$ cat src/rtl/fetch_stage.sv
// Instruction fetch stage: owns the PC, addresses instruction memory and buffers {pc, instr}
// toward decode. Define FETCH_MISALIGN_TRAP_EN to trap misaligned redirect targets.
module fetch_stage #(
    parameter int unsigned ADDR_WIDTH = 32,
    parameter int unsigned DATA_WIDTH = 32,
    parameter logic [ADDR_WIDTH-1:0] RESET_PC = '0,
    parameter int unsigned FIFO_DEPTH = 2
) (
    input  logic                  clk_i,
    input  logic                  rst_i,
    output logic [ADDR_WIDTH-1:0] imem_addr_o,
    input  logic [DATA_WIDTH-1:0] imem_data_i,
    input  logic                  redirect_i,
    input  logic [ADDR_WIDTH-1:0] redirect_pc_i,
    output logic                  valid_o,
    output logic [DATA_WIDTH-1:0] instr_o,
    output logic [ADDR_WIDTH-1:0] pc_o,
    input  logic                  ready_i,
    output logic                  misaligned_o
);

    localparam int unsigned PtrW = $clog2(FIFO_DEPTH);
    localparam int unsigned CntW = $clog2(FIFO_DEPTH + 1);
    localparam int unsigned IncBytes = DATA_WIDTH / 8;
    localparam logic [ADDR_WIDTH-1:0] PcInc = ADDR_WIDTH'(IncBytes);
    localparam logic [ADDR_WIDTH-1:0] AlignMask = ADDR_WIDTH'(IncBytes - 1);
    localparam logic [CntW-1:0] FullCnt = CntW'(FIFO_DEPTH);

    logic [ADDR_WIDTH-1:0] pc_q, pc_d;
    logic [PtrW-1:0]       wr_ptr_q, wr_ptr_d;
    logic [PtrW-1:0]       rd_ptr_q, rd_ptr_d;
    logic [CntW-1:0]       count_q, count_d;
    logic [ADDR_WIDTH-1:0] pc_mem_q [FIFO_DEPTH];
    logic [DATA_WIDTH-1:0] instr_mem_q [FIFO_DEPTH];

    logic                  pop;
    logic                  push;
    logic                  halted;
    logic [ADDR_WIDTH-1:0] redirect_target;

`ifdef FETCH_MISALIGN_TRAP_EN
    typedef enum logic {StRun, StHalt} state_e;
    state_e state_q, state_d;
    logic   target_misaligned;

    assign target_misaligned = |(redirect_pc_i & AlignMask);
    assign redirect_target   = redirect_pc_i;

    always_comb begin
        state_d = state_q;
        if (redirect_i) begin
            state_d = target_misaligned ? StHalt : StRun;
        end
    end

    always_ff @(posedge clk_i or posedge rst_i) begin
        if (rst_i) begin
            state_q <= StRun;
        end else begin
            state_q <= state_d;
        end
    end

    assign halted       = (state_q == StHalt);
    assign misaligned_o = halted;
`else
    // Without the trap, misaligned targets are silently rounded down to a word boundary.
    assign redirect_target = redirect_pc_i & ~AlignMask;
    assign halted          = 1'b0;
    assign misaligned_o    = 1'b0;
`endif

    assign valid_o     = (count_q != '0);
    assign instr_o     = instr_mem_q[rd_ptr_q];
    assign pc_o        = pc_mem_q[rd_ptr_q];
    assign imem_addr_o = pc_q;

    assign pop  = valid_o & ready_i;
    assign push = ~redirect_i & ~halted & ((count_q < FullCnt) | pop);

    always_comb begin
        pc_d     = pc_q;
        wr_ptr_d = wr_ptr_q;
        rd_ptr_d = rd_ptr_q;
        count_d  = count_q;
        if (redirect_i) begin
            // A same-cycle pop is dropped with the flush; decode squashes it.
            pc_d     = redirect_target;
            wr_ptr_d = '0;
            rd_ptr_d = '0;
            count_d  = '0;
        end else begin
            if (push) begin
                pc_d     = pc_q + PcInc;
                wr_ptr_d = wr_ptr_q + PtrW'(1);
            end
            if (pop) begin
                rd_ptr_d = rd_ptr_q + PtrW'(1);
            end
            if (push && !pop) begin
                count_d = count_q + CntW'(1);
            end else if (pop && !push) begin
                count_d = count_q - CntW'(1);
            end
        end
    end

    always_ff @(posedge clk_i or posedge rst_i) begin
        if (rst_i) begin
            pc_q     <= RESET_PC;
            wr_ptr_q <= '0;
            rd_ptr_q <= '0;
            count_q  <= '0;
        end else begin
            pc_q     <= pc_d;
            wr_ptr_q <= wr_ptr_d;
            rd_ptr_q <= rd_ptr_d;
            count_q  <= count_d;
        end
    end

    always_ff @(posedge clk_i) begin
        if (push) begin
            pc_mem_q[wr_ptr_q]    <= pc_q;
            instr_mem_q[wr_ptr_q] <= imem_data_i;
        end
    end

endmodule

$ cat config.mk
export PLATFORM = asap7
export DESIGN_NAME = fetch_stage
export DESIGN_NICKNAME = d
export VERILOG_FILES = /design/src/rtl/fetch_stage.sv
export SDC_FILE = /design/constraint.sdc
export NUM_CORES = 1
export LEC_CHECK = 0
export BUFFER_PORTS_ARGS = -buffer_cell BUFx4_ASAP7_75t_R
export CAP_MARGIN = 20
export CORE_MARGIN = 2.5
export CORE_UTILIZATION = 55
export CORNER = BC
export DETAILED_ROUTE_END_ITERATION = 7
export PLACE_DENSITY = 0.9
export SLEW_MARGIN = 20
export SYNTH_ARGS = -nofsm -noshare
export SYNTH_HDL_FRONTEND = slang
export SYNTH_SLANG_ARGS = --single-unit
$ cat constraint.sdc
# times in ps, capacitances in fF
create_clock -name clk_i -period 340 [get_ports clk_i]
set_input_delay 68 -clock clk_i [delete_from_list [all_inputs] [get_ports clk_i]]
set_output_delay 68 -clock clk_i [all_outputs]
set_load 2 [all_outputs]
# After elaboration in Yosys (flattened, before gate mapping)

Memory sizes are Yosys's and may differ from the RTL's.
Cells that the tools add are included.

Register bits after elaboration: 36
Latch bits: 0
Bits in writable memories: 128
ROM bits: 0
Bits of input ports: 68
Output and inout bits: 98
Logic and storage cells: 35
Memories kept: 2

Add/subtract/negate cells: 5
$mul: 0
Div/mod/pow operators: 0
Order comparisons: 1
Equal/unequal tests: 0
Shifts and indexed selects: 0
Muxes and demuxes: 11
Bitwise operators: 4
Reductions and logical operators: 8

Memory list:

| name        | words | bits a word | rd ports | clocked after memory_dff | write ports | RTL line | RTL |
|---|---|---|---|---|---|---|---|
| instr_mem_q | 2     | 32          | 1        | 0                        | 1           | 34       | `logic [DATA_WIDTH-1:0] instr_mem_q [FIFO_DEPTH];` |
| pc_mem_q    | 2     | 32          | 1        | 0                        | 1           | 33       | `logic [ADDR_WIDTH-1:0] pc_mem_q [FIFO_DEPTH];` |

Operator list:

| cell                                             | number |
|---|---|
| 2-to-1 mux 32 bit                                | 2 |
| adder 32 x 3 -> 32 bit, second input constant    | 1 |
| 2-to-1 mux 1 bit                                 | 6 |
| 2-to-1 mux 2 bit                                 | 3 |
| nonzero test 2 bit                               | 3 |
| nonzero test 3 bit                               | 1 |
| adder 1 bit, second input constant               | 2 |
| adder 2 x 1 -> 2 bit, second input constant      | 1 |
| bitwise AND 1 bit                                | 2 |
| logical AND 1 bit                                | 2 |
| logical NOT 1 bit                                | 2 |
| < comparator 2 bit, second input constant        | 1 |
| subtractor 2 x 1 -> 2 bit, second input constant | 1 |
| NOT 1 bit                                        | 1 |
| bitwise OR 1 bit                                 | 1 |

# Depth between registers and ports, before layout

Gate-level depths: netlist of run 1.

Word-level depth: 9
Gate-level depth with buffers: 7
Gate-level depth less buffers: 5

# Worst setup path after synthesis of run 1

OpenSTA, ideal clock, no wires.

Path type: input to register
Start: in ready_i
End: mem pc_mem_q[0][21]
Setup time: 15.1 ps
Arrival time: 202.6 ps
Required time: 324.9 ps
Path slack: 122.3 ps
Cell stages on the path: 7
Cell sequence: NOR2x1 -> BUFx2 -> OR3x1 -> BUFx2 -> BUFx2 -> NAND2x1 -> OA21x2

Longest elaborated chain between the ends: 5

Ends and longest elaborated chain:

| element                                | RTL line | RTL |
|---|---|---|
| start, declared                        | 18       | `input logic ready_i,` |
| bitwise AND 1 bit                      | 78       | `assign pop = valid_o & ready_i;` |
| bitwise OR 1 bit                       | 79       | `assign push = ~redirect_i & ~halted & ((count_q < FullCnt) \| pop);` |
| bitwise AND 1 bit                      | 79       |  |
| 2-to-1 mux 1 bit                       | 123      | `if (push) begin` |
| 2-to-1 mux 1 bit (implied by the code) | 124      | `pc_mem_q[wr_ptr_q] <= pc_q;` |
| end, declared                          | 33       |  |

Every way passes these cells.

# Worst setup path in the final report of run 1

Start: reg rd_ptr_q
End: out instr_o[6]

Longest elaborated chain between the ends: 1

Ends and longest elaborated chain:

| element                | RTL line | RTL |
|---|---|---|
| start, declared        | 31       | `logic [PtrW-1:0] rd_ptr_q, rd_ptr_d;` |
| start signal, assigned | 117      | `rd_ptr_q <= rd_ptr_d;` |
| memory (2 x 32 bit)    | --       |  |
| end, declared          | 16       | `output logic [DATA_WIDTH-1:0] instr_o,` |

Every way passes these cells.

==> run metrics, run 1 <==
status finished, final reports clean; Tmin final 318.8 ps; global route overflow 0; Int Power 1834 uW; clock sinks 158; worst setup margin 21.22 ps; vias per cell 6.525; Worst-Margin Slew 209.1 ps; Routed Antenna Nets 0; Core Rows 50; Core ar. 187.4 sq um; Setup WS pre-CTS 71.54 ps; Worst Clk Skew 4.144 ps; clock share of power 0.297; Syn Area/Cell 0.1295 sq um; final setup vio count 0; largest area contributor in the netlist DFFHQNx1; CTS Hold Buffers Added 0; top post-synthesis cells by area DFFHQNx1, OA21x2, DFFASRHQNx1, NAND2x1, AO21x1; post-synth cell types 27; Die Area 358.9 sq um; #FFs+latches synth 158; hpwl dp 1704 microns; R2R Path Start count_q[1]; Slew HR 0.3465; starting DRC count in detailed routing 82; Core Util, Final 0.7011; largest net degree at the start of global routing 63; CTS Buf Count 17; placer congestion estimate 0.5602; min-delay worst type input port to flip-flop; ANT cells 0; Die H 18.94 microns; sw frac 0.2740; Synth top area share 0.3381; Setup crit end kind output pin; Top delay family on crit path buffers and inverters; PortBufs 158; RSZ-0062 raised after global routing no; synthesized area 106.9 sq um; commonest non-fill, non-tap cell in the layout BUFx4; Root Buffer BUFx4; Initial DRT Pass Iterations 2; P_sw 692.3 uW; share of cells above drive strength 1 0.4085; crit-path max cell delay 69 ps; Initial Util 0.5708; cell area after placement 125.1 sq um; fin crit share 0.9376; vias post-DR 7249; Total Power 2526 uW; yosys warns 1; Bufs and invs on worst path 3; Reg power frac 0.398; CTS tree done; FF-to-FF setup slack 98 ps; top sig layer M5; Worst Path Arrival 251 ps; Die W 18.94 microns; num ports 166; max-capacitance violation count 0; WL M4 338 microns; Reg2Reg Depth 5; number of global-route vias before repair 6753; fmax 3137 MHz; P&R area growth vs syn 22.82%; most frequent cells in the layout BUFx4, OA21x2, NAND2x1; Pins Over Slew Limit 0; DR WL/cell 2.005 microns; Fin Setup TNS 0 ps; Setup CP Type flip-flop to output pin; final WL 2227 microns; M3 wire len 981 microns; number of H-tree levels 4; GR Util All Layers 0.07545; CTS-repair resized insts 0; Gate power share 0.305; peak supply drop 6611 uV; Clock Pin Slew Worst Setup and Hold Paths 13 ps; final hold violation count 0; clk buf depth 2; Worst Hold End imem_addr_o[11]; pwr/cell area 19230 mW/mm^2; worst path cell trace BUFx6f > BUFx3 > NAND2x1 > OA21x2 > BUFx4; first-pass GRT wire length 3500 microns; DRC viols 0; register area share after synthesis 0.4586; crit start category flip-flop; P_leak 0.07979 uW; CP Max Fanout 17; RR Endpoint imem_addr_o[31]; hold_sp redirect_pc_i[11]; cell area after layout 131.4 sq um; DRT M2 WL 805 microns; Cells on Worst Hold Path 2; post-CTS setup buffer count 0; Layout Nets 1067; Clock Latency Late Sink 62 ps; slowest CP cell DFFASRHQNx1; Post-Synthesis Cells 826; Critical Path RT 272 ps
-- routing by layer --
layer | track usage | up-vias
M1 | - | 2929
M7 | 0 | -
M4 | 0.04961 | 91
M2 | 0.1576 | 3783
M3 | 0.1400 | 446
M6 | 0 | 0
M5 | 0.02435 | 0
-- state kept, by name (all words and copies together) (netlist names) --
name	cells
count_q	2
instr_mem_q	64
pc_mem_q	60
rd_ptr_q	1
wr_ptr_q	1
imem_addr_o	30
-- stage by stage --
stage | hold WS (ps) | instances
floorplan | 44.08 | 863
global placement | 44.92 | 1080
detailed placement | 44.75 | 1080
CTS | 21.50 | 1111
global route | 19.10 | 1111
finish | 22.89 | 1111
-- cell families (layout without fill, tap and decap cells) --
group                  after synthesis  count (layout)  synth area share
AO/OA/AOI/OAI                      228             228            0.2074
XOR/XNOR                            21              21           0.03245
buffers and inverters              150             298           0.07839
flip-flops                         158             158            0.4586
other                                2              39         0.0008180
AND/OR/NAND/NOR                    267             267            0.2224
-- final cells by class --
class	count	area, sq um
tie	39	1.706
clock buffer	26	5.642
tap	100	2.916
fill	940	56.00
sequential	158	49.05
clock inverter	5	0.6124
multi-input combinational	516	49.46
inverter	95	4.155
timing repair buffer	172	17.82
-- worst max path at each step --
stage / startpoint / to / slack (ps) / cells past startpoint
2_1_floorplan: ready_i / pc_mem_q[0][21] / 122 / 7
3_3_place_gp: ready_i / instr_mem_q[0][11] / 77 / 7
3_5_place_dp: ready_i / instr_mem_q[0][10] / 72 / 7
4_1_cts: rd_ptr_q / pc_o[6] / 23 / 5
5_1_grt: rd_ptr_q / instr_o[6] / 11 / 5
6_report: rd_ptr_q / instr_o[6] / 21 / 5
-- power groups by stage --
stage / logic, uW / clock network [uW] / registers, uW
floorplan: 560 / 0 / 1010
global placement: 768 / 0 / 1020
detailed placement: 776 / 0 / 1020
CTS: 780 / 755 / 1010
global route: 809 / 780 / 1010
finish: 771 / 750 / 1010
-- cell usage after synthesis --
cell,n
NOR2x1,36
DFFHQNx1,124
AOI21x1,1
OR2x2,6
INVx1,95
AO21x1,90
OAI21x1,5
NOR3x1,1
AND3x1,6
OR5x1,7
OA21x2,128
TIELOx1,1
DFFASRHQNx1,34
OA211x2,1
OR3x1,18
XNOR2x1,7
XNOR2x2,14
TIEHIx1,1
AO21x2,1
AO22x2,1
OR3x2,1
NAND2x1,127
AOI211x1,1
BUFx6f,3
BUFx2,52
OR4x1,9
AND2x2,56
Note: power is estimated with default switching activity, not from simulation.
==> inputs of run 2 (changes only) <==
Settings changed: RECOVER_POWER from default to 100.
==> run metrics, run 2 (same netlist as run 1, synthesis figures left out) <==
final setup vio count 0 (unchanged); hpwl dp 1704 microns (unchanged); Worst Clk Skew 4.120 ps (-0.02445 ps); min-delay worst type input port to flip-flop; Layout Nets 1067 (unchanged); Clock Pin Slew Worst Setup and Hold Paths 13 ps (about the same); Die W 18.94 microns (unchanged); ANT cells 0 (unchanged); most frequent cells in the layout BUFx4, OA21x2, NAND2x1; Core ar. 187.4 sq um (unchanged); final hold violation count 0 (unchanged); share of cells above drive strength 1 0.4055 (-0.002967); num ports 166 (unchanged); status finished, final reports clean; largest register by flop count instr_mem_q; vias post-DR 7253 (+0.055%); P_leak 0.07893 uW (-1.1%); layout filler cell count 947 (+0.74%); clk buf depth 2 (unchanged); Pins Over Slew Limit 0 (unchanged); clock sinks 158 (unchanged); final WL 2229 microns (about the same); Critical Path RT 272 ps (about the same); placer congestion estimate 0.5602 (unchanged); M4 Use GR 0.04961 (unchanged); CTS Hold Buffers Added 0 (unchanged); GR Util M2 0.1576 (unchanged); Tmin final 322.7 ps (+3.911 ps); starting DRC count in detailed routing 78 (-4.9%); Die H 18.94 microns (unchanged); number of global-route vias before repair 6753 (unchanged); Layout Cells excl Fill 1111 (unchanged); Initial Util 0.5708 (unchanged); Core Rows 50 (unchanged); fmax 3099 MHz (-1.2%); Root Buffer BUFx4; fin crit share 0.9491 (+0.01150); Setup CP Type flip-flop to output pin; Routed Antenna Nets 0 (unchanged); Fin Setup TNS 0 ps (unchanged); DR WL/cell 2.006 microns (about the same); CTS tree done; RSZ-0062 raised after global routing no; GR Util All Layers 0.07545 (unchanged); CTS-repair resized insts 0 (unchanged); placed insts 1080 (unchanged); GR peak layer M2; Initial DRT Pass Iterations 2 (unchanged); pwr/cell area 19290 mW/mm^2 (+0.27%); Clock Latency Late Sink 62 ps (about the same); commonest non-fill, non-tap cell in the layout BUFx4; Worst Path Arrival 255 ps (+4 ps); P&R area growth vs syn 22.37%; peak supply drop 6604 uV (-0.12%); DRC viols 0 (unchanged); vias per cell 6.528 (about the same); PortBufs 158 (unchanged); Slew HR 0.3443 (-0.002220); Setup crit end kind output pin; global route overflow 0 (unchanged); CTS Buf Count 17 (unchanged); max-capacitance violation count 0 (unchanged); number of H-tree levels 4 (unchanged); CP Max Fanout 17 (unchanged); post-CTS setup buffer count 0 (unchanged); crit start category flip-flop; largest net degree at the start of global routing 63 (unchanged); routing usage on M3 0.1400 (unchanged); Largest register FFs 64 (unchanged); Die Area 358.9 sq um (unchanged); first-pass GRT wire length 3500 microns (unchanged); Worst-Margin Slew 209.8 ps (+0.7103 ps)
[run 2: final timing paths]
check                      slack [ps]               from                 end  depth (start not counted)
max                                17           rd_ptr_q         instr_o[28]                          5
min                                23  redirect_pc_i[11]     imem_addr_o[11]                          2
max reg2reg                        48         count_q[1]  instr_mem_q[1][21]                          5
min reg2reg                        45     pc_mem_q[1][6]      pc_mem_q[1][6]                          2
max in group asynchronous         239              rst_i      imem_addr_o[6]                          2
min in group asynchronous          61              rst_i     imem_addr_o[23]                          2
[run 2: power breakdown]
part           switching, uW  total [uW]  internal, uW
clock                    274         750           476
sequential               105        1010           901
combinational            313         768           455
total                    692        2520          1830
[run 2: final cells by class]
cell class,count,area [sq um],share of cell area
multi-input combinational,516,49.41,0.3776
sequential,158,49.05,0.3748
timing repair buffer,172,17.38,0.1328
clock buffer,26,5.642,0.04311
inverter,95,4.155,0.03175
tap,100,2.916,0.02228
tie,39,1.706,0.01303
clock inverter,5,0.6124,0.004679
[run 2: routing by layer]
metal | share of wire | wire (microns) | vias up
M1 | - | - | 2929
M2 | 0.36 | 808 | 3798
M3 | 0.44 | 983 | 435
M4 | 0.15 | 335 | 91
M5 | 0.046 | 102 | 0
M6 | 0 | 0 | 0
M7 | 0 | 0 | -
[run 2: per-stage QoR]
step	worst slack, ps	hold slack, ps	cell area, sq um	util	power, uW
global route	5.553	19.10	130.9	0.6985	2600
finish	17.31	22.84	130.9	0.6985	2524
detailed placement	71.54	44.75	125.1	0.6677	1800
CTS	23.22	21.50	131.4	0.7011	2542
floorplan	122.3	44.08	108.6	-	1573
global placement	76.54	44.92	125.1	0.6677	1790
[run 2: critical path, stage by stage (launching register included)]
cell	delay [ps]
DFFASRHQNx1	69
BUFx6f	30
BUFx2	33
NAND2x1	17
OA21x2	17
BUFx4	18
==> inputs of run 3 (changes only) <==
Settings changed: MAX_ROUTING_LAYER from default to M5.
==> run metrics, run 3 (same netlist as run 1, synthesis figures left out) <==
Initial DRT Pass Iterations 3 (+1); Core Rows 50 (unchanged); PortBufs 158 (unchanged); Tmin final 315.2 ps (-7.528 ps); Worst Path Arrival 247 ps (-8 ps); Worst-Margin Slew 215.4 ps (+5.560 ps); num ports 166 (unchanged); clk buf depth 2 (unchanged); final setup vio count 0 (unchanged); Cells on Worst Hold Path 2 (unchanged); CTS Hold Buffers Added 0 (unchanged); starting DRC count in detailed routing 111 (+42%); final hold violation count 0 (unchanged); vias per cell 6.444 (-1.3%); hold_sp redirect_pc_i[16]; Die W 18.94 microns (unchanged); vias post-DR 7153 (-1.4%); Core ar. 187.4 sq um (unchanged); footprint of the multi-input gates 49.43 sq um (about the same); Die H 18.94 microns (unchanged); Slew HR 0.3269 (-0.01738); Fin Setup TNS 0 ps (unchanged); fmax 3173 MHz (+2.4%); Worst Clk Skew 4.088 ps (-0.03233 ps); Layout Nets 1065 (-0.19%); P_leak 0.07790 uW (-1.3%); FF-to-FF setup slack 50 ps (+2 ps); Root Buffer BUFx4; Reg area 49.05 sq um (unchanged); R2R Path Start count_q[1]; fin crit share 0.9269 (-0.02214); Setup crit end kind output pin; Routed Antenna Nets 0 (unchanged); GR Util All Layers 0.09479 (+0.01934); Pins Over Slew Limit 0 (unchanged); DRC viols 0 (unchanged); number of global-route vias before repair 6625 (-1.9%); final WL 2180 microns (-2.2%); clock sinks 158 (unchanged); Setup CP Type flip-flop to output pin; crit start category flip-flop; CP Max Fanout 42 (+25); Total Power 2451 uW (-2.9%); largest register by flop count instr_mem_q; status finished, final reports clean; largest net degree at the start of global routing 65 (+3.2%); Clock Latency Late Sink 62 ps (about the same); DR WL/cell 1.964 microns (-2.1%); post-CTS setup buffer count 0 (unchanged); first-pass GRT wire length 3384 microns (-3.3%); Initial Util 0.5708 (unchanged); Reg2Reg Depth 5 (unchanged); placer congestion estimate 0.5770 (+3.0%); share of cells above drive strength 1 0.4059 (about the same); Clock Pin Slew Worst Setup and Hold Paths 13 ps (about the same); min-delay worst type input port to flip-flop; CTS Buf Count 17 (unchanged); most frequent cells in the layout BUFx4, OA21x2, NAND2x1; pwr/cell area 18840 mW/mm^2 (-2.3%); Critical Path RT 272 ps (about the same); commonest non-fill, non-tap cell in the layout BUFx4; RR Endpoint instr_mem_q[1][21]; layout filler cell count 931 (-1.7%); ANT cells 0 (unchanged); number of H-tree levels 4 (unchanged); CTS tree done; global route overflow 0 (unchanged); CTS-repair resized insts 0 (unchanged); Largest register FFs 64 (unchanged); Worst Hold End imem_addr_o[16]; P&R area growth vs syn 21.62%; Die Area 358.9 sq um (unchanged); hpwl dp 1670 microns (-2.0%); max-capacitance violation count 0 (unchanged); RSZ-0062 raised after global routing no; peak supply drop 6317 uV (-4.3%)
[run 3: cell type report]
class                   count  share of cell area
multi-input cells         516              0.3800
inverters                  95             0.03195
well taps                 100             0.02242
tie cells                  39             0.01312
clock inverters             9            0.008071
flip-flops and latches    158              0.3771
repair buffers            170              0.1318
clock buffers              23             0.03553
[run 3: worst max-delay path by stage]
| stage | cells past startpoint | from | to |
|---|---|---|---|
| 2_1_floorplan | 7 | ready_i | pc_mem_q[0][21] |
| 6_report | 4 | rd_ptr_q | instr_o[31] |
| 3_5_place_dp | 6 | ready_i | pc_mem_q[0][5] |
| 4_1_cts | 4 | rd_ptr_q | pc_o[30] |
| 3_3_place_gp | 6 | ready_i | pc_mem_q[0][6] |
| 5_1_grt | 4 | rd_ptr_q | instr_o[10] |
[run 3: critical path: stages, from the launching register on]
cell and delay (ps):
DFFASRHQNx1 73, BUFx6f 35, NAND2x1 21, OA21x2 18, BUFx4 19
[run 3: where the power goes]
part / internal [uW] / total, uW / switching [uW] / leakage, uW
logic: 454 / 766 / 312 / 0.0502
registers: 901 / 1000 / 104 / 0.0227
clock network: 395 / 680 / 285 / 0.00503
[run 3: per-stage QoR]
stage / cell area (sq um) / std cells / utilization / hold slack [ps] / setup WS [ps]
2_1_floorplan: 108.6 / 863 / - / 44.08 / 122.3
3_3_place_gp: 124.7 / 1078 / 0.6658 / 44.95 / 71.33
3_5_place_dp: 124.7 / 1078 / 0.6658 / 44.87 / 68.42
4_1_cts: 130.4 / 1110 / 0.6961 / 21.27 / 24.60
5_1_grt: 130.1 / 1110 / 0.6942 / 19.11 / 12.71
6_report: 130.1 / 1110 / 0.6942 / 22.28 / 24.84
[run 3: per-layer routing]
metal	share of wire	wire, microns	track usage
M2	0.36	780	0.1503
M7	0	0	-
M3	0.46	994	0.1389
M5	0.036	78	0.01928
M6	0	0	-
M4	0.15	326	0.04886
